Note: the PDK is modified. The flow below ran on ASAP7 with modified .lib files, in which the cells' delays, pin capacitances and power were randomly rescaled. The results are therefore not those of the original ASAP7. The other PDK files (.lef, .gds, wire RC) are unchanged.

[config.mk]
export PLATFORM = asap7
export DESIGN_NAME = branch_predict_bht
export DESIGN_NICKNAME = d
export VERILOG_FILES = /design/src/rtl/branch_predict_bht.sv
export SDC_FILE = /design/constraint.sdc
export NUM_CORES = 1
export LEC_CHECK = 0
export ABC_AREA = 1
export BC_NLDM_LIB_FILES = /design/modified/asap7sc7p5t_AO_RVT_FF_nldm_211120.lib /design/modified/asap7sc7p5t_INVBUF_RVT_FF_nldm_220122.lib /design/modified/asap7sc7p5t_OA_RVT_FF_nldm_211120.lib /design/modified/asap7sc7p5t_SIMPLE_RVT_FF_nldm_211120.lib /design/modified/asap7sc7p5t_SEQ_RVT_FF_nldm_220123.lib
export BUFFER_PORTS_ARGS = -buffer_cell BUFx4_ASAP7_75t_R
export CAP_MARGIN = 0
export CORE_UTILIZATION = 47
export CORNER = BC
export CTS_CLUSTER_DIAMETER = 50
export DETAILED_ROUTE_END_ITERATION = 7
export PLACE_DENSITY = 0.72
export SYNTH_ARGS = -nofsm -noshare
export SYNTH_HDL_FRONTEND = slang
export SYNTH_SLANG_ARGS = --single-unit
export TNS_END_PERCENT = 20
[constraint.sdc]
# times in ps, capacitances in fF
create_clock -name clk -period 160 [get_ports clk]
set_clock_uncertainty 10 [all_clocks]
set_input_delay 8 -clock clk [delete_from_list [all_inputs] [get_ports clk]]
set_output_delay 8 -clock clk [all_outputs]
set_load 1 [all_outputs]
[src/rtl/branch_predict_bht.sv]
`default_nettype none
// ============================================================================
// Module   : branch_predict_bht
// Brief    : PC-indexed table of saturating counters, bimodal or gshare, with
//            ID-stage mispredict flag and saturating performance counters.
// Revision : 1.0 - initial release
// ============================================================================
module branch_predict_bht #(
    parameter int INDEX_BITS = 4,
    parameter int CTR_BITS   = 2,
    parameter int GHR_BITS   = 0,
    parameter int PERF_BITS  = 16
) (
    input  logic                  clk,
    input  logic                  rst,
    input  logic                  stall,
    input  logic                  if_valid,
    input  logic [31:0]           if_pc,
    output logic                  pred_taken,
    output logic [INDEX_BITS-1:0] pred_idx,
    input  logic                  upd_valid,
    input  logic [INDEX_BITS-1:0] upd_idx,
    input  logic                  upd_pred,
    input  logic                  upd_taken,
    output logic                  mispredict,
    output logic [PERF_BITS-1:0]  perf_branches,
    output logic [PERF_BITS-1:0]  perf_mispred
);

    localparam int                   C_ENTRIES   = 1 << INDEX_BITS;
    localparam logic [CTR_BITS-1:0]  C_CTR_INIT  = CTR_BITS'((1 << (CTR_BITS - 1)) - 1);
    localparam logic [CTR_BITS-1:0]  C_CTR_MAX   = {CTR_BITS{1'b1}};
    localparam logic [CTR_BITS-1:0]  C_CTR_ONE   = CTR_BITS'(1);
    localparam logic [PERF_BITS-1:0] C_PERF_MAX  = {PERF_BITS{1'b1}};
    localparam logic [PERF_BITS-1:0] C_PERF_ONE  = PERF_BITS'(1);

    logic [CTR_BITS-1:0]   r_ctr_q [C_ENTRIES];
    logic [CTR_BITS-1:0]   w_ctr_d [C_ENTRIES];
    logic [PERF_BITS-1:0]  r_perf_br_q;
    logic [PERF_BITS-1:0]  w_perf_br_d;
    logic [PERF_BITS-1:0]  r_perf_mis_q;
    logic [PERF_BITS-1:0]  w_perf_mis_d;
    logic [INDEX_BITS-1:0] w_hist_idx;
    logic                  w_commit;
    logic                  w_unused_pc;

    assign w_commit    = upd_valid & ~stall;
    assign mispredict  = upd_valid & (upd_pred ^ upd_taken);
    assign w_unused_pc = ^{if_pc[31:INDEX_BITS+2], if_pc[1:0]};

    // History is built from resolved outcomes only, so it never needs repair.
    generate
        if (GHR_BITS > 0) begin : g_gshare
            logic [GHR_BITS-1:0] r_ghr_q;
            logic [GHR_BITS-1:0] w_ghr_d;

            always_comb begin
                w_ghr_d = r_ghr_q;
                if (w_commit) begin
                    w_ghr_d = GHR_BITS'({r_ghr_q, upd_taken});
                end
            end

            always_ff @(posedge clk or posedge rst) begin
                if (rst) begin
                    r_ghr_q <= '0;
                end else begin
                    r_ghr_q <= w_ghr_d;
                end
            end

            assign w_hist_idx = INDEX_BITS'(r_ghr_q);
        end else begin : g_bimodal
            assign w_hist_idx = '0;
        end
    endgenerate

    assign pred_idx   = if_pc[INDEX_BITS+1:2] ^ w_hist_idx;
    assign pred_taken = if_valid & r_ctr_q[pred_idx][CTR_BITS-1];

    always_comb begin
        w_ctr_d = r_ctr_q;
        if (w_commit) begin
            if (upd_taken) begin
                if (r_ctr_q[upd_idx] != C_CTR_MAX) begin
                    w_ctr_d[upd_idx] = r_ctr_q[upd_idx] + C_CTR_ONE;
                end
            end else if (r_ctr_q[upd_idx] != '0) begin
                w_ctr_d[upd_idx] = r_ctr_q[upd_idx] - C_CTR_ONE;
            end
        end
    end

    always_comb begin
        w_perf_br_d  = r_perf_br_q;
        w_perf_mis_d = r_perf_mis_q;
        if (w_commit) begin
            if (r_perf_br_q != C_PERF_MAX) begin
                w_perf_br_d = r_perf_br_q + C_PERF_ONE;
            end
            if (mispredict && (r_perf_mis_q != C_PERF_MAX)) begin
                w_perf_mis_d = r_perf_mis_q + C_PERF_ONE;
            end
        end
    end

    always_ff @(posedge clk or posedge rst) begin
        if (rst) begin
            for (int i = 0; i < C_ENTRIES; i++) begin
                r_ctr_q[i] <= C_CTR_INIT;
            end
            r_perf_br_q  <= '0;
            r_perf_mis_q <= '0;
        end else begin
            r_ctr_q      <= w_ctr_d;
            r_perf_br_q  <= w_perf_br_d;
            r_perf_mis_q <= w_perf_mis_d;
        end
    end

    assign perf_branches = r_perf_br_q;
    assign perf_mispred  = r_perf_mis_q;

endmodule
`default_nettype wire

[asap7_excerpts/config.mk]
# From asap7/config.mk (excerpt)
# A value set with ?= is a default, which the design's own settings replace.
export DONT_USE_CELLS          = *x1p*_ASAP7* *xp*_ASAP7*
export DONT_USE_CELLS          += SDF* ICG*
export PLACE_DENSITY ?= 0.60
export MIN_ROUTING_LAYER       ?= M2
export MIN_CLK_ROUTING_LAYER   ?= M4
export MAX_ROUTING_LAYER       ?= M7
[asap7_excerpts/tech.lef]
# From asap7/lef/asap7_tech_1x_201209.lef (excerpt)
LAYER M2
  TYPE ROUTING ;
  DIRECTION HORIZONTAL ;
  WIDTH 0.018 ;
  PITCH 0.045 0.036 ;
END M2
LAYER M3
  TYPE ROUTING ;
  DIRECTION VERTICAL ;
  PITCH 0.036 ;
  WIDTH 0.018 ;
END M3
LAYER M4
  TYPE ROUTING ;
  DIRECTION HORIZONTAL ;
  PITCH 0.048 ;
  WIDTH 0.024 ;
END M4
LAYER M5
  TYPE ROUTING ;
  DIRECTION VERTICAL ;
  PITCH 0.048 ;
  WIDTH 0.024 ;
END M5
LAYER M6
  TYPE ROUTING ;
  DIRECTION HORIZONTAL ;
  PITCH 0.064 ;
  WIDTH 0.032 ;
END M6
LAYER M7
  TYPE ROUTING ;
  DIRECTION VERTICAL ;
  PITCH 0.064 ;
  WIDTH 0.032 ;
  TYPE ROUTING ;
  DIRECTION VERTICAL ;
END M7
# From asap7/lef/asap7sc7p5t_28_R_1x_220121a.lef (excerpt)
SITE asap7sc7p5t
  CLASS CORE ;
  SIZE 0.054 BY 0.270 ;
END asap7sc7p5t
[asap7_excerpts/setRC.tcl]
# From asap7/setRC.tcl (excerpt)
# kohm/um and fF/um, for estimates until the routed wires are extracted.
set_layer_rc -layer M2 -resistance 4.62311E-02 -capacitance 1.84542E-01
set_layer_rc -layer M3 -resistance 3.63251E-02 -capacitance 1.53955E-01
set_layer_rc -layer M4 -resistance 2.03083E-02 -capacitance 1.89434E-01
set_layer_rc -layer M5 -resistance 1.93005E-02 -capacitance 1.71593E-01
set_layer_rc -layer M6 -resistance 1.18619E-02 -capacitance 1.76146E-01
set_layer_rc -layer M7 -resistance 1.25311E-02 -capacitance 1.47030E-01
set_wire_rc -signal -resistance 3.23151E-02 -capacitance 1.73323E-01
set_wire_rc -clock -resistance 5.13971E-02 -capacitance 1.44549E-01
[asap7_excerpts/modified/cells.lib]
/* Modified .lib (not the original ASAP7 values) */
/* Excerpt of the modified library that the flow read. Cells: for some kinds of gate, the type with
   the most total area after synthesis of run 1. Some cells of the worst setup path after layout of
   run 1 are included. Delay tables are given for some arcs of that path, cut to the rows and
   columns near its slews and loads. Where several tables fit an arc's edges, the slowest sets its
   delay; tables that set no delay on this path are left out. Further tables are examples, with
   their first few index points only. All files have the units and conditions of the first. Other
   cells, attributes and tables are omitted. */
/* /design/modified/asap7sc7p5t_AO_RVT_FF_nldm_211120.lib (modified) */
library (asap7sc7p5t_AO_RVT_FF_nldm_211120) {
  delay_model : table_lookup;
  capacitive_load_unit (1,ff);
  leakage_power_unit : "1pW";
  time_unit : "1ps";
  voltage_unit : "1V";
  nom_voltage : 0.77;
  lu_table_template (delay_template_7x7_x1) {
    variable_1 : input_net_transition;
    variable_2 : total_output_net_capacitance;
  }
  power_lut_template (power_template_7x7_x1) {
    variable_1 : input_transition_time;
    variable_2 : total_output_net_capacitance;
  }
  cell (AO21x1_ASAP7_75t_R) {
    area : 0.08748;
    pin (Y) {
      direction : output;
      function : "(A1 * A2) + (B)";
      timing () {
        related_pin : "A1";
        timing_sense : positive_unate;
        timing_type : combinational;
        cell_fall (delay_template_7x7_x1) {
          index_1 ("5, 10");
          index_2 ("0.72, 1.44");
          values ( \
            "11.6908, 13.4817", \
            "12.9147, 14.7045" \
          );
        }
      }
      timing () {
        related_pin : "A2";
        timing_sense : positive_unate;
        timing_type : combinational;
        cell_fall (delay_template_7x7_x1) {
          index_1 ("5, 10");
          index_2 ("0.72, 1.44");
          values ( \
            "11.0868, 12.8667", \
            "12.2137, 13.9868" \
          );
        }
      }
      timing () {
        related_pin : "B";
        timing_sense : positive_unate;
        timing_type : combinational;
        when : "(!A1 * A2)";
        cell_fall (delay_template_7x7_x1) {
          index_1 ("5, 10");
          index_2 ("0.72, 1.44");
          values ( \
            "12.2884, 14.0785", \
            "13.2026, 14.994" \
          );
        }
      }
    }
    pin (A1) {
      direction : input;
      capacitance : 0.576607;
    }
    pin (A2) {
      direction : input;
      capacitance : 0.589781;
    }
    pin (B) {
      direction : input;
      capacitance : 0.590051;
    }
  }
  cell (AOI21x1_ASAP7_75t_R) {
    area : 0.11664;
    leakage_power () {
      value : 138.963;
    }
    pin (Y) {
      direction : output;
      function : "(!A1 * !B) + (!A2 * !B)";
      timing () {
        related_pin : "A1";
        timing_sense : negative_unate;
        timing_type : combinational;
        cell_rise (delay_template_7x7_x1) {
          index_1 ("5, 10, 20");
          index_2 ("0.72, 1.44");
          values ( \
            "5.74358, 7.36257", \
            "6.60946, 8.2565", \
            "7.80734, 9.74923" \
          );
        }
      }
      internal_power () {
        related_pin : "B";
        when : "(!A1 * !A2)";
        rise_power (power_template_7x7_x1) {
          index_1 ("5, 10, 20");
          index_2 ("0.36, 0.72, 1.44");
          values ( \
            "0.22736, 0.230707, 0.234186", \
            "0.223534, 0.225391, 0.228667", \
            "0.226505, 0.22717, 0.228362" \
          );
        }
      }
    }
    pin (A1) {
      direction : input;
      capacitance : 1.153;
    }
    pin (A2) {
      direction : input;
      capacitance : 1.01349;
    }
    pin (B) {
      direction : input;
      capacitance : 1.15471;
    }
  }
}
/* /design/modified/asap7sc7p5t_INVBUF_RVT_FF_nldm_220122.lib (modified) */
library (asap7sc7p5t_INVBUF_RVT_FF_nldm_211120) {
  lu_table_template (delay_template_7x7_x1) {
    variable_1 : input_net_transition;
    variable_2 : total_output_net_capacitance;
  }
  cell (BUFx12f_ASAP7_75t_R) {
    area : 0.26244;
    leakage_power () {
      value : 1017.63;
    }
    pin (Y) {
      direction : output;
      function : "A";
    }
    pin (A) {
      direction : input;
      capacitance : 2.41963;
    }
  }
  cell (BUFx3_ASAP7_75t_R) {
    area : 0.08748;
    pin (Y) {
      direction : output;
      function : "A";
      timing () {
        related_pin : "A";
        timing_sense : positive_unate;
        timing_type : combinational;
        cell_fall (delay_template_7x7_x1) {
          index_1 ("10, 20, 40");
          index_2 ("1.44, 2.88, 5.76");
          values ( \
            "11.9966, 13.3987, 15.756", \
            "14.6799, 16.0787, 18.4405", \
            "18.6675, 20.1783, 22.6449" \
          );
        }
      }
    }
    pin (A) {
      direction : input;
      capacitance : 0.644967;
    }
  }
  cell (INVx1_ASAP7_75t_R) {
    area : 0.04374;
    leakage_power () {
      value : 67.5155;
    }
    pin (Y) {
      direction : output;
      function : "!A";
      timing () {
        related_pin : "A";
        timing_sense : negative_unate;
        timing_type : combinational;
        cell_rise (delay_template_7x7_x1) {
          index_1 ("5, 10, 20");
          index_2 ("0.72, 1.44");
          values ( \
            "3.4492, 4.76071", \
            "4.43076, 5.87751", \
            "5.81985, 7.74158" \
          );
        }
      }
    }
    pin (A) {
      direction : input;
      capacitance : 0.840971;
    }
  }
}
/* /design/modified/asap7sc7p5t_OA_RVT_FF_nldm_211120.lib (modified) */
library (asap7sc7p5t_OA_RVT_FF_nldm_211120) {
  lu_table_template (delay_template_7x7_x1) {
    variable_1 : input_net_transition;
    variable_2 : total_output_net_capacitance;
  }
  cell (OA21x2_ASAP7_75t_R) {
    area : 0.10206;
    leakage_power () {
      value : 124.313;
    }
    pin (Y) {
      direction : output;
      function : "(A1 * B) + (A2 * B)";
      timing () {
        related_pin : "A1";
        timing_sense : positive_unate;
        timing_type : combinational;
        cell_rise (delay_template_7x7_x1) {
          index_1 ("5, 10");
          index_2 ("1.44, 2.88, 5.76");
          values ( \
            "12.7819, 14.85, 18.3924", \
            "13.9762, 16.0448, 19.5845" \
          );
        }
      }
    }
    pin (A1) {
      direction : input;
      capacitance : 0.847149;
    }
    pin (A2) {
      direction : input;
      capacitance : 0.888431;
    }
    pin (B) {
      direction : input;
      capacitance : 0.87176;
    }
  }
}
/* /design/modified/asap7sc7p5t_SIMPLE_RVT_FF_nldm_211120.lib (modified) */
library (asap7sc7p5t_SIMPLE_RVT_FF_nldm_250407) {
  lu_table_template (delay_template_7x7) {
    variable_1 : input_net_transition;
    variable_2 : total_output_net_capacitance;
  }
  power_lut_template (power_template_7x7) {
    variable_1 : input_transition_time;
    variable_2 : total_output_net_capacitance;
  }
  cell (AND2x2_ASAP7_75t_R) {
    area : 0.08748;
    cell_leakage_power : 95.959;
    leakage_power () {
      value : 95.959;
    }
    pin (Y) {
      direction : output;
      function : "(A * B)";
      timing () {
        related_pin : "A";
        timing_sense : positive_unate;
        timing_type : combinational;
        cell_rise (delay_template_7x7) {
          index_1 ("5, 10");
          index_2 ("1.44, 2.88");
          values ( \
            "12.3142, 14.4228", \
            "13.1362, 15.2427" \
          );
        }
      }
    }
    pin (A) {
      direction : input;
      capacitance : 0.51463;
    }
    pin (B) {
      direction : input;
      capacitance : 0.52508;
    }
  }
  cell (NAND2x1_ASAP7_75t_R) {
    area : 0.08748;
    cell_leakage_power : 99.311;
    leakage_power () {
      value : 99.311;
    }
    pin (Y) {
      direction : output;
      function : "(!A) + (!B)";
      timing () {
        related_pin : "A";
        timing_sense : negative_unate;
        timing_type : combinational;
        cell_rise (delay_template_7x7) {
          index_1 ("5, 10, 20");
          index_2 ("0.72, 1.44");
          values ( \
            "4.96316, 6.24461", \
            "6.01215, 7.30125", \
            "7.86835, 9.40218" \
          );
        }
      }
    }
    pin (A) {
      direction : input;
      capacitance : 1.25162;
    }
    pin (B) {
      direction : input;
      capacitance : 1.25344;
    }
  }
  cell (NOR2x1_ASAP7_75t_R) {
    area : 0.08748;
    cell_leakage_power : 85.3236;
    leakage_power () {
      value : 85.3236;
    }
    pin (Y) {
      direction : output;
      function : "(!A * !B)";
      timing () {
        related_pin : "A";
        timing_sense : negative_unate;
        timing_type : combinational;
        cell_rise (delay_template_7x7) {
          index_1 ("5, 10");
          index_2 ("0.72, 1.44, 2.88");
          values ( \
            "3.91273, 5.00209, 7.13275", \
            "4.61554, 5.73967, 7.88099" \
          );
        }
      }
      internal_power () {
        related_pin : "B";
        rise_power (power_template_7x7) {
          index_1 ("5, 10, 20");
          index_2 ("0.72, 1.44");
          values ( \
            "0.629399, 0.643945", \
            "0.613227, 0.62529", \
            "0.61037, 0.61649" \
          );
        }
      }
    }
    pin (A) {
      direction : input;
      capacitance : 1.38359;
    }
    pin (B) {
      direction : input;
      capacitance : 1.40232;
    }
  }
  cell (OR4x1_ASAP7_75t_R) {
    area : 0.10206;
    cell_leakage_power : 141.361;
    leakage_power () {
      value : 141.361;
    }
    pin (Y) {
      direction : output;
      function : "(A) + (B) + (C) + (D)";
      timing () {
        related_pin : "A";
        timing_sense : positive_unate;
        timing_type : combinational;
        cell_rise (delay_template_7x7) {
          index_1 ("5, 10");
          index_2 ("0.72, 1.44, 2.88");
          values ( \
            "7.8539, 9.47552, 12.5167", \
            "8.97608, 10.5997, 13.6498" \
          );
        }
      }
    }
    pin (A) {
      direction : input;
      capacitance : 0.886856;
    }
    pin (B) {
      direction : input;
      capacitance : 0.828421;
    }
    pin (C) {
      direction : input;
      capacitance : 0.826651;
    }
    pin (D) {
      direction : input;
      capacitance : 0.851098;
    }
  }
  cell (TIEHIx1_ASAP7_75t_R) {
    area : 0.04374;
    cell_leakage_power : 1.04646;
    leakage_power () {
      value : 1.04646;
    }
    pin (H) {
      direction : output;
      function : "1";
    }
  }
  cell (XOR2x2_ASAP7_75t_R) {
    area : 0.16038;
    cell_leakage_power : 187.687;
    leakage_power () {
      value : 187.687;
    }
    pin (Y) {
      direction : output;
      function : "(A * !B) + (!A * B)";
      timing () {
        related_pin : "A";
        timing_sense : non_unate;
        timing_type : combinational;
        cell_rise (delay_template_7x7) {
          index_1 ("5, 10");
          index_2 ("1.44, 2.88, 5.76");
          values ( \
            "15.0214, 16.7025, 19.5644", \
            "15.9756, 17.6594, 20.5206" \
          );
        }
      }
    }
    pin (A) {
      direction : input;
      capacitance : 1.08545;
    }
    pin (B) {
      direction : input;
      capacitance : 1.1791;
    }
  }
}
/* /design/modified/asap7sc7p5t_SEQ_RVT_FF_nldm_220123.lib (modified) */
library (asap7sc7p5t_SEQ_RVT_FF_nldm_220123) {
  lu_table_template (delay_template_7x7) {
    variable_1 : input_net_transition;
    variable_2 : total_output_net_capacitance;
  }
  power_lut_template (passive_power_template_7x1) {
    variable_1 : input_transition_time;
  }
  cell (DFFASRHQNx1_ASAP7_75t_R) {
    area : 0.37908;
    leakage_power () {
      value : 293.633;
    }
    pin (QN) {
      direction : output;
      function : "IQN";
      timing () {
        related_pin : "CLK";
        timing_sense : non_unate;
        timing_type : rising_edge;
        cell_fall (delay_template_7x7) {
          index_1 ("10, 20");
          index_2 ("0.72, 1.44");
          values ( \
            "24.3549, 26.8659", \
            "26.1484, 28.6553" \
          );
        }
      }
    }
    pin (CLK) {
      direction : input;
      capacitance : 0.508184;
      internal_power () {
        when : "(!D * !RESETN * !SETN * !QN)";
        rise_power (passive_power_template_7x1) {
          index_1 ("5, 10, 20");
          values ( \
            "0.2007, 0.197796, 0.194983" \
          );
        }
      }
    }
    pin (D) {
      direction : input;
      capacitance : 0.629663;
    }
    pin (RESETN) {
      direction : input;
      capacitance : 0.810938;
    }
    pin (SETN) {
      direction : input;
      capacitance : 1.1761;
    }
    ff (IQN,IQNN) {
      clear : "!SETN";
      clocked_on : "CLK";
      next_state : "!D";
      preset : "!RESETN";
    }
  }
}
# results with the modified .lib
# [The excerpt's cells in the synthesized netlist of run 1]
[synth_cells_by_type] cell="DFFASRHQNx1" n=64 area_um2=24.261
[synth_cells_by_type] cell="NOR2x1" n=128 area_um2=11.197
[synth_cells_by_type] cell="AOI21x1" n=44 area_um2=5.132
[synth_cells_by_type] cell="INVx1" n=88 area_um2=3.849
[synth_cells_by_type] cell="NAND2x1" n=44 area_um2=3.849
[synth_cells_by_type] cell="XOR2x2" n=24 area_um2=3.849
[synth_cells_by_type] cell="AO21x1" n=25 area_um2=2.187
[synth_cells_by_type] cell="AND2x2" n=19 area_um2=1.662
[synth_cells_by_type] cell="BUFx12f" n=4 area_um2=1.050
[synth_cells_by_type] cell="OA21x2" n=3 area_um2=0.306
[synth_cells_by_type] cell="BUFx3" n=3 area_um2=0.262
[synth_cells_by_type] cell="OR4x1" n=2 area_um2=0.204
[synth_cells_by_type] cell="TIEHIx1" n=1 area_um2=0.044
[synth_cells_by_type] cell="types not in the excerpt (12)" n=79 area_um2=10.775
[synth_cells_by_type] cell="total" n=528 area_um2=68.628

# [Worst setup path after layout of run 1, arc by arc]
# With extracted wires. A load is pins plus wire; the timer also models wire resistance, so a delay can differ from the table's value at that load.
[layout_path_start] path_type="reg2out" launch_clock_arrival_ps=39.9
[layout_path_arcs] cell="DFFASRHQNx1" arc="CLK -> QN" edges="rise -> fall" input_wire_delay_ps=0.0 in_slew_ps=15.0 fanout=2 output_load_fF=1.41 arc_delay_ps=27.6 out_arrival_ps=67.5
[layout_path_arcs] cell="BUFx3" arc="A -> Y" edges="fall -> fall" input_wire_delay_ps=0.1 in_slew_ps=12.1 fanout=2 output_load_fF=1.36 arc_delay_ps=12.5 out_arrival_ps=80.0
[layout_path_arcs] cell="AO21x1" arc="A1 -> Y" edges="fall -> fall" input_wire_delay_ps=0.1 in_slew_ps=5.0 fanout=1 output_load_fF=0.65 arc_delay_ps=11.5 out_arrival_ps=91.6
[layout_path_arcs] cell="AO21x1" arc="B -> Y" edges="fall -> fall" input_wire_delay_ps=0.0 in_slew_ps=5.6 fanout=1 output_load_fF=0.71 arc_delay_ps=12.4 out_arrival_ps=104.0
[layout_path_arcs] cell="AO21x1" arc="A2 -> Y" edges="fall -> fall" input_wire_delay_ps=0.1 in_slew_ps=6.1 fanout=1 output_load_fF=0.79 arc_delay_ps=11.5 out_arrival_ps=115.6
[layout_path_arcs] cell="AO21x1" arc="A2 -> Y" edges="fall -> fall" input_wire_delay_ps=0.1 in_slew_ps=6.1 fanout=1 output_load_fF=1.25 arc_delay_ps=12.6 out_arrival_ps=128.2
[layout_path_arcs] cell="AOI21x1" arc="A1 -> Y" edges="fall -> rise" input_wire_delay_ps=0.1 in_slew_ps=8.0 fanout=1 output_load_fF=1.08 arc_delay_ps=7.1 out_arrival_ps=135.4
[layout_path_arcs] cell="BUFx4f" arc="A -> Y" edges="rise -> rise" input_wire_delay_ps=0.1 in_slew_ps=9.7 fanout=1 output_load_fF=1.16 arc_delay_ps=10.8 out_arrival_ps=146.3
[layout_capture] arrival_time_ps=146.4 required_time_ps=142.0 path_slack_ps=-4.4

# results with the modified .lib
==> results of run 1 <==
==> power by group <==
group / leakage, nW / internal [mW] / switching, mW
Clock: 2.94 / 0.192 / 0.235
Sequential: 11.2 / 0.449 / 0.164
Combinational: 61.9 / 0.464 / 0.629
Total: 76.0 / 1.11 / 1.03
==> worst max-delay path by stage <==
stage | cells past startpoint | endpoint
floorplan | 8 | perf_mispred[8]
global placement | 12 | r_ctr_q[13]
detailed placement | 13 | r_ctr_q[14]
CTS | 7 | pred_taken
global route | 7 | pred_taken
finish | 7 | pred_taken
==> logic make-up (layout without fill, tap and decap cells) <==
kind of cell / Yosys count / after routing
other cells: 1 / 64
buf+inv: 111 / 224
xor+xnor: 24 / 24
flops: 64 / 64
compound gates: 74 / 74
simple gates: 254 / 254
==> synth_stat cells (all sizes together) <==
cell type / count
AND3: 12
DFFASRHQN: 64
NOR2: 129
XOR2: 24
TIEHI: 1
AND2: 19
OR4: 2
AO21: 25
NAND2: 46
OA21: 3
AND4: 1
NAND3: 21
NOR3: 24
OAI21: 2
INV: 91
AOI21: 44
BUF: 20
==> critical path, cell delays in order (launching register included) <==
cell	delay [ps]
DFFASRHQNx1	28
BUFx3	12
AO21x1	12
AO21x1	12
AO21x1	11
AO21x1	13
AOI21x1	7
BUFx4f	11
==> flip-flops by register name, indices dropped and copies added (netlist names) <==
register,flops
r_ctr_q,32
perf_mispred,16
perf_branches,16
==> layout make-up <==
class | instances | area [µm²]
tie cells | 64 | 2.80
well taps | 88 | 2.57
clock inverters | 4 | 0.277
inverters | 91 | 4.11
fillers | 725 | 56.7
multi-input cells | 352 | 38.8
repair buffers | 117 | 11.9
clock buffers | 12 | 1.59
flip-flops and latches | 64 | 24.3
==> routing by layer <==
layer / global-route usage / share of wire
M6: 0 / 0
M2: 0.201 / 0.40
M4: 0.0263 / 0.082
M5: 0.0194 / 0.022
M3: 0.171 / 0.49
M7: 0 / 0
==> through the flow <==
step,power (mW),cells
after floorplan,1.41,591
after global placement,1.65,761
after detailed placement,1.66,761
after CTS,2.11,787
after global routing,2.22,792
final,2.13,792
==> repair_timing <==
action	in CTS	in global routing
setup buffers	4	5
hold buffers	6	0
pin swaps	3	9
cloned	0	0
gates resized for setup	2	15
endpoints found under the setup margin	5	42
hold endpoints to repair	13	0
==> impl_metrics.csv, run 1 <==
group,metric,value,unit
setup_path,worstReg2RegEnd,"r_ctr_q[15]",
setup_path,reg2reg_slack,-2,ps
cells_and_area,nets,742,
place,numPortBuffers,52,
global_routing,grt_pass1_wl,2160,µm
floorplan,die_h,14.1,µm
clock_network,cts_inserted_buffers,9,
cells_and_area,fin_area,86.3,µm²
synthesis,synth_top_area_frac,0.354,
cells_and_area,layout_commonest_cell,"NOR2x1",
synthesis,yosysWarnings,1,
cells_and_area,area_growth,25.8,%
power,power_density,24700,nW/µm²
setup_path,critPathMaxFanout,2,
clock_network,clock_latency,40,ps
cells_and_area,antenna_cells,0,
drt,vias,4714,
floorplan,rows,44,
clock_network,cts.path.max_buffers,2,
synthesis,ys_types,25,
setup_path,reg2reg_depth,11,
sta,fmax,6080,MHz
drt,first_iter_violations,47,
hold_path,hp-start,"upd_valid",
hold_path,whs_endpoint,"perf_mispred[15]",
setup_path,cp.arrival,146,ps
global_routing,grt_util_all_layers,0.0857,
setup_path,rr_startpoint,"r_ctr_q[9]",
drt,viasPerCell,5.95,
floorplan,core,143,µm²
synthesis,synth-seq-cells,64,
synthesis,synth_seq_area_share,0.354,
synthesis,synth_comb_area_leader,"simple AND/OR/NAND/NOR gates",
place,pre_cts_slack,-10.9,ps
synthesis,synthSimpleGateAreaFrac,0.379,
floorplan,dieArea,198,µm²
synthesis,synth_area_per_cell,0.130,µm²
setup_path,end_kind,"output pin",
run,maxCapViolCount,0,
sta,setup_viol,7,
cells_and_area,layout_common_cells,"NOR2x1 (124), INVx1 (88), DFFASRHQNx1 (64), TIEHIx1 (64), BUFx4 (60)",
synthesis,synthXorXnorAreaFrac,0.0561,
synthesis,synthAdderAreaFrac,0,
clock_network,cts_tree,"done",
drt,drc,0,
place,gp_congestion,0.595,
sta,drv_slew,0,
power,vdd_drop_max,0.00663,V
sta,tns,-9.51,ps
global_routing,gr-total-overflow,0,
clock_network,ctsHtreeMaxLevel,3,
synthesis,yosys-top-cells-area,"DFFASRHQNx1 (35%), NOR2x1 (16%), AOI21x1 (7.5%), INVx1 (5.6%), NAND2x1 (5.6%)",
status,violations,"negative setup slack",
synthesis,synth_compound_area_frac,0.115,
sta,worst_pin_slew,55.5,ps
global_routing,grt_pass1_vias,4543,
synthesis,synth_area_leader_cell,"DFFASRHQNx1",
place,placed_area,81.9,µm²
setup_path,cp.required,142,ps
drt,drt_pass1_iterations,4,
drt,m2_length,531,µm
clock_network,cts.clk_slew.worst_paths,15,ps
place,hpwl,1060,µm
global_routing,grt_max_degree,29,
sta,period_needed,164,ps
drt,m3_length,654,µm
sta,rsz0062_at_grt,"yes",
floorplan,pin_count,81,
setup_path,crit_path_start,"r_ctr_q[25]",
sta,hold_viol,0,
cells_and_area,fin_util,0.603,
setup_path,startpoint_type,"flip-flop",
hold_path,worstHoldPathType,"primary input to flip-flop",
synthesis,syn_area,68.6,µm²
sta,relSlewSlack,0.827,
floorplan,dieWidth,14.1,µm
cells_and_area,drive_gt1_frac,0.284,
synthesis,syn_inst,528,
power,leakagePower,76.0,nW
sta,fin_ws,-4.38,ps
clock_network,clock-root-buffer,"BUFx4",
floorplan,start_util,0.480,
drt,drt_wl_total,1330,µm
hold_path,hold_depth,5,
drt,wl_m4,109,µm
clock_network,clock-sinks,64,
sta,finalHoldWorstSlack,2.41,ps
sta,fin_crit_sh,1.03,
setup_path,setup.worst_path.class,"flip-flop to output pin",
drt,ant_nets,0,
drt,wire_per_inst,1.67,µm
status,status,"finished, violations left",
No activity file was read; power rests on OpenSTA's default activity.
==> inputs of run 2 (changes only) <==
- PLACE_DENSITY: 0.72 -> 0.73
# results with the modified .lib
==> impl_metrics.csv, run 2 (synthesis gave the netlist of run 1 again) <==
group,metric,value,unit
clock_network,cts.clk_slew.worst_paths,17,ps
floorplan,dieArea,198,µm²
drt,drt_pass1_iterations,3,
place,pre_cts_slack,-6.09,ps
floorplan,pin_count,81,
setup_path,end_kind,"output pin",
cells_and_area,drive_gt1_frac,0.303,
floorplan,dieWidth,14.1,µm
clock_network,clock-sinks,64,
floorplan,die_h,14.1,µm
floorplan,rows,44,
place,hpwl,1040,µm
setup_path,reg2reg_depth,11,
drt,ant_nets,0,
hold_path,whs_endpoint,"r_ctr_q[2]",
drt,drc,0,
clock_network,cts.path.max_buffers,2,
cells_and_area,antenna_cells,0,
status,status,"finished, violations left",
hold_path,hold_depth,5,
setup_path,max_stage_delay,30,ps
global_routing,grt_pass1_wl,2160,µm
sta,relSlewSlack,0.707,
drt,wire_per_inst,1.62,µm
sta,drv_slew,0,
sta,fin_crit_sh,1.06,
setup_path,worstReg2RegEnd,"r_ctr_q[21]",
global_routing,grtUsagem4,0.0332,
clock_network,cts_tree,"done",
clock_network,clock_latency,42,ps
setup_path,critPathMaxFanout,2,
sta,finalHoldWorstSlack,4.58,ps
cells_and_area,layout_common_cells,"NOR2x1 (122), INVx1 (88), DFFASRHQNx1 (64), TIEHIx1 (64), BUFx4 (60)",
clock_network,cts_inserted_buffers,9,
hold_path,hp-start,"upd_idx[0]",
setup_path,cp.arrival,151,ps
global_routing,m2_usage,0.189,
setup_path,rr_startpoint,"r_ctr_q[29]",
cells_and_area,area_growth,28.6,%
setup_path,cp.required,142,ps
global_routing,grt_max_degree,65,
setup_path,crit_chain,"BUFx3 -> AO21x1 -> AO21x1 -> OA21x2 -> AO21x1 -> AOI21x1 -> BUFx4f",
drt,m2_length,502,µm
cells_and_area,fin_util,0.617,
sta,fin_ws,-9.05,ps
power,leakagePower,79.9,nW
global_routing,gr-total-overflow,0,
setup_path,slowest_stage,"DFFASRHQNx1",
sta,worst_pin_slew,93.9,ps
setup_path,crit_family,"compound AO/OA/AOI/OAI gates",
status,violations,"negative setup slack",
drt,m3_length,663,µm
sta,period_needed,169,ps
cells_and_area,layout_commonest_cell,"NOR2x1",
cells_and_area,top_register,"r_ctr_q",
global_routing,grt_pass1_vias,4612,
global_routing,grt.busiest_layer,"M2",
run,maxCapViolCount,0,
clock_network,ctsHtreeMaxLevel,3,
drt,first_iter_violations,54,
setup_path,reg2reg_slack,-5,ps
power,power_density,25400,nW/µm²
floorplan,core,143,µm²
hold_path,worstHoldPathType,"primary input to flip-flop",
setup_path,path_buf_inv,2,
setup_path,crit_top_cell,"AO21x1",
floorplan,start_util,0.480,
place,gp_congestion,0.565,
sta,hold_viol,0,
setup_path,setup.worst_path.class,"flip-flop to output pin",
clock_network,clock-root-buffer,"BUFx4",
cells_and_area,nets,755,
sta,setup_viol,17,
drt,viasPerCell,5.90,
sta,rsz0062_at_grt,"yes",
power,vdd_drop_max,0.00710,V
drt,vias,4747,
place,numPortBuffers,52,
global_routing,grt_util_all_layers,0.0854,
drt,drt_wl_total,1310,µm
drt,wl_m4,113,µm
setup_path,startpoint_type,"flip-flop",
sta,fmax,5920,MHz
global_routing,use_m3,0.172,
cells_and_area,nFillCells,717,
cells_and_area,largest_register_ffs,32,
==> run 2: cell types whose count changed in the layout (fill, tap and decap cells not counted), moves of 2 or more <==
cell and delta:
NAND3x1 -2, BUFx6f +4, AND3x2 +2, INVx4 +2, NOR2x2 +2, BUFx3 +6, NOR2x1 -2, BUFx2 +2
AND3x4 -2, NAND3x2 +2
==> run 2: how the worst max path moves through the flow <==
stage	from	endpoint	slack [ps]	cells past startpoint
2_1_floorplan	perf_mispred[0]	perf_mispred[8]	-2	8
3_3_place_gp	upd_idx[0]	r_ctr_q[31]	-6	12
3_5_place_dp	upd_idx[0]	r_ctr_q[29]	-6	12
4_1_cts	r_ctr_q[9]	pred_taken	-11	8
5_1_grt	r_ctr_q[9]	pred_taken	-17	8
6_report	r_ctr_q[1]	pred_taken	-9	7
==> run 2: metal layers <==
layer,part of all wire,vias to the layer above
M1,-,1910
M2,0.38,2609
M3,0.51,204
M4,0.087,24
M5,0.019,0
M6,0,0
M7,0,-
==> run 2: report_power, final <==
group	switching [mW]	leakage [nW]	internal, mW	total (mW)
Clock	0.249	3.76	0.244	0.494
Sequential	0.157	11.2	0.449	0.605
Combinational	0.652	64.9	0.489	1.14
Total	1.06	79.9	1.18	2.24
==> run 2: worst min-delay path: stages <==
cell and delay (ps):
BUFx4 18, NOR2x1 10, AND2x2 16, AOI21x1 7, NOR2x1 4
==> run 2: timing repair <==
item | 4_1_cts | 5_1_grt
setup endpoints to repair | 1 | 37
setup buffers | 4 | 0
endpoints found under the hold margin | 64 | 0
cloned | 0 | 0
pin swaps | 2 | 17
hold buffers | 8 | 0
resized for setup | 1 | 22
==> run 2: cell type report <==
cell class,count,area (µm²),area share
well taps,88,2.57,0.0291
clock inverters,4,0.321,0.00363
clock buffers,12,1.91,0.0216
inverters,91,4.14,0.0469
repair buffers,130,13.3,0.150
flip-flops and latches,64,24.3,0.275
tie cells,64,2.80,0.0317
multi-input cells,352,39.0,0.442
==> run 2: per-stage QoR <==
stage	total power, mW	std cells	TNS (ps)	cell area [µm²]
2_1_floorplan	1.41	591	-16.8	71.8
3_3_place_gp	1.69	777	-125	83.5
3_5_place_dp	1.71	777	-157	83.5
4_1_cts	2.22	805	-11.3	86.7
5_1_grt	2.33	805	-144	88.3
6_report	2.24	805	-51.6	88.3
==> inputs of run 3 (changes only) <==
--- a/config.mk
+++ b/config.mk
@@ -8,5 +8,4 @@
 export ABC_AREA = 1
 export BC_NLDM_LIB_FILES = /design/modified/asap7sc7p5t_AO_RVT_FF_nldm_211120.lib /design/modified/asap7sc7p5t_INVBUF_RVT_FF_nldm_220122.lib /design/modified/asap7sc7p5t_OA_RVT_FF_nldm_211120.lib /design/modified/asap7sc7p5t_SIMPLE_RVT_FF_nldm_211120.lib /design/modified/asap7sc7p5t_SEQ_RVT_FF_nldm_220123.lib
-export BUFFER_PORTS_ARGS = -buffer_cell BUFx4_ASAP7_75t_R
 export CAP_MARGIN = 0
 export CORE_UTILIZATION = 47
@@ -14,5 +13,7 @@
 export CTS_CLUSTER_DIAMETER = 50
 export DETAILED_ROUTE_END_ITERATION = 7
-export PLACE_DENSITY = 0.73
+export DONT_BUFFER_PORTS = 1
+export GPL_TIMING_DRIVEN = 0
+export PLACE_DENSITY = 0.68
 export SYNTH_ARGS = -nofsm -noshare
 export SYNTH_HDL_FRONTEND = slang
==> constraint.sdc (replaced) <==
# times in ps, capacitances in fF
create_clock -name clk -period 160 [get_ports clk]
set_clock_uncertainty 10 [all_clocks]
set_input_delay 16 -clock clk [delete_from_list [all_inputs] [get_ports clk]]
set_output_delay 16 -clock clk [all_outputs]
set_load 1 [all_outputs]
# results with the modified .lib
==> impl_metrics.csv, run 3 (synthesis gave the netlist of run 1 again) <==
group,metric,value,unit
sta,period_needed,161,ps
setup_path,critical_path_depth,6,
clock_network,clock-sinks,64,
floorplan,core,143,µm²
floorplan,pin_count,81,
setup_path,setup.worst_path.class,"flip-flop to output pin",
setup_path,crit_path_start,"r_ctr_q[9]",
global_routing,grt_max_degree,27,
clock_network,clock_latency,40,ps
sta,rsz0062_at_grt,"yes",
floorplan,dieArea,198,µm²
sta,setup_viol,2,
sta,fin_crit_sh,1.01,
place,placedCellCount,681,
drt,first_iter_violations,58,
cells_and_area,antenna_cells,0,
clock_network,ctsHtreeMaxLevel,3,
setup_path,critPathMaxFanout,3,
global_routing,grt.busiest_layer,"M2",
clock_network,cts_inserted_buffers,9,
status,violations,"negative setup slack",
drt,vias,4447,
setup_path,reg2reg_depth,10,
cells_and_area,largest_register_ffs,32,
run,maxCapViolCount,0,
cells_and_area,top_register,"r_ctr_q",
drt,wire_per_inst,1.75,µm
hold_path,worstHoldPathType,"primary input to flip-flop",
place,numPortBuffers,0,
sta,fin_ws,-1.08,ps
global_routing,m2_usage,0.177,
power,vdd_drop_max,0.00643,V
floorplan,start_util,0.480,
global_routing,gr-total-overflow,0,
global_routing,grtUsagem4,0.0304,
setup_path,cp.required,134,ps
cells_and_area,drive_gt1_frac,0.218,
setup_path,path_buf_inv,0,
floorplan,dieWidth,14.1,µm
clock_network,cts.path.max_buffers,2,
place,hpwl,1000,µm
drt,ant_nets,0,
setup_path,crit_family,"compound AO/OA/AOI/OAI gates",
setup_path,cp-endpoint,"pred_taken",
global_routing,grt_util_all_layers,0.0815,
power,power_density,24200,nW/µm²
global_routing,grt_pass1_vias,4217,
drt,viasPerCell,6.06,
cells_and_area,nFillCells,732,
floorplan,rows,44,
place,gp_congestion,0.571,
setup_path,rr_startpoint,"perf_branches[0]",
cells_and_area,layout_commonest_cell,"NOR2x1",
power,leakagePower,66.6,nW
sta,hold_viol,0,
clock_network,cts.clk_slew.worst_paths,14,ps
drt,drc,0,
setup_path,max_stage_delay,32,ps
setup_path,crit_chain,"AO21x1 -> AO21x1 -> NAND2x1 -> OAI21x1 -> AO21x1 -> AOI21x1",
sta,drv_slew,0,
drt,wl_m4,120,µm
global_routing,use_m3,0.170,
setup_path,reg2reg_slack,-0.5,ps
cells_and_area,fin_util,0.564,
sta,relSlewSlack,0.848,
cells_and_area,area_growth,17.6,%
sta,fmax,6210,MHz
drt,m3_length,655,µm
cells_and_area,nets,684,
cells_and_area,fin_cells,734,
sta,worst_pin_slew,48.7,ps
clock_network,clock-root-buffer,"BUFx4",
global_routing,grt_pass1_wl,2040,µm
drt,drt_pass1_iterations,2,
setup_path,slowest_stage,"DFFASRHQNx1",
cells_and_area,layout_common_cells,"NOR2x1 (128), INVx1 (87), DFFASRHQNx1 (64), TIEHIx1 (64), AOI21x1 (44)",
setup_path,crit_top_cell,"AO21x1",
status,status,"finished, violations left",
floorplan,die_h,14.1,µm
clock_network,cts_tree,"done",
setup_path,end_kind,"output pin",
drt,drt_wl_total,1290,µm
drt,m2_length,484,µm
setup_path,startpoint_type,"flip-flop",
setup_path,cp.arrival,135,ps
setup_path,worstReg2RegEnd,"perf_branches[11]",
==> run 3: layout make-up <==
| cell class | count | area (µm²) | area share |
|---|---|---|---|
| inverter | 91 | 4.10 | 0.0508 |
| clock inverter | 2 | 0.146 | 0.00181 |
| tap | 88 | 2.57 | 0.0318 |
| clock buffer | 14 | 1.41 | 0.0175 |
| timing repair buffer | 39 | 3.92 | 0.0486 |
| buffer | 20 | 2.93 | 0.0363 |
| multi-input combinational | 352 | 38.5 | 0.478 |
| tie | 64 | 2.80 | 0.0347 |
| sequential | 64 | 24.3 | 0.301 |
==> run 3: worst min-delay path by stage <==
stage	startpoint	endpoint	slack, ps	depth (start not counted)
3_3_place_gp	perf_mispred[10]	perf_mispred[10]	16	1
5_1_grt	upd_idx[3]	r_ctr_q[1]	3	6
6_report	upd_idx[3]	r_ctr_q[1]	2	6
3_5_place_dp	perf_mispred[10]	perf_mispred[10]	16	1
4_1_cts	upd_idx[3]	r_ctr_q[1]	0.09	6
2_1_floorplan	perf_mispred[10]	perf_mispred[10]	15	1
==> run 3: what timing repair did <==
action                                  4_1_cts  5_1_grt
pin swaps                                     6        7
gates cloned                                  1        0
endpoints found under the setup margin       43       43
resized for setup                             8       11
hold buffers                                  9        0
setup buffers                                12       15
hold endpoints to repair                     38        0
==> run 3: worst register-to-register path: cells and delay by family, from the launching register on <==
| kind | cells | stage delay [ps] |
|---|---|---|
| AND/OR/NAND/NOR | 6 | 57 |
| flip-flops | 1 | 30 |
| buffers and inverters | 2 | 26 |
| XOR/XNOR | 1 | 15 |
| AO/OA/AOI/OAI | 1 | 14 |
==> run 3: power breakdown <==
group	switching (mW)	internal [mW]	leakage [nW]	total, mW
Sequential	0.161	0.449	11.2	0.610
Combinational	0.599	0.377	53.2	0.976
Clock	0.221	0.149	2.22	0.370
==> run 3: routing by layer <==
| layer | vias up | share of wire |
|---|---|---|
| M4 | 24 | 0.093 |
| M2 | 2448 | 0.38 |
| M1 | 1769 | - |
| M7 | - | 0 |
| M3 | 206 | 0.51 |
| M6 | 0 | 0 |
| M5 | 0 | 0.019 |
==> run 3: stage by stage <==
step | setup TNS (ps) | cell area (µm²) | setup WS [ps] | hold WS, ps | total power, mW
floorplan | -225 | 71.6 | -8.12 | 15.2 | 1.40
global placement | -967 | 74.2 | -23.5 | 16.0 | 1.48
detailed placement | -838 | 74.8 | -24.7 | 16.5 | 1.50
CTS | -15.3 | 78.5 | -2.84 | 0.0935 | 1.92
global route | -19.2 | 80.7 | -7.37 | 2.69 | 2.04
finish | -1.58 | 80.7 | -1.08 | 2.48 | 1.96
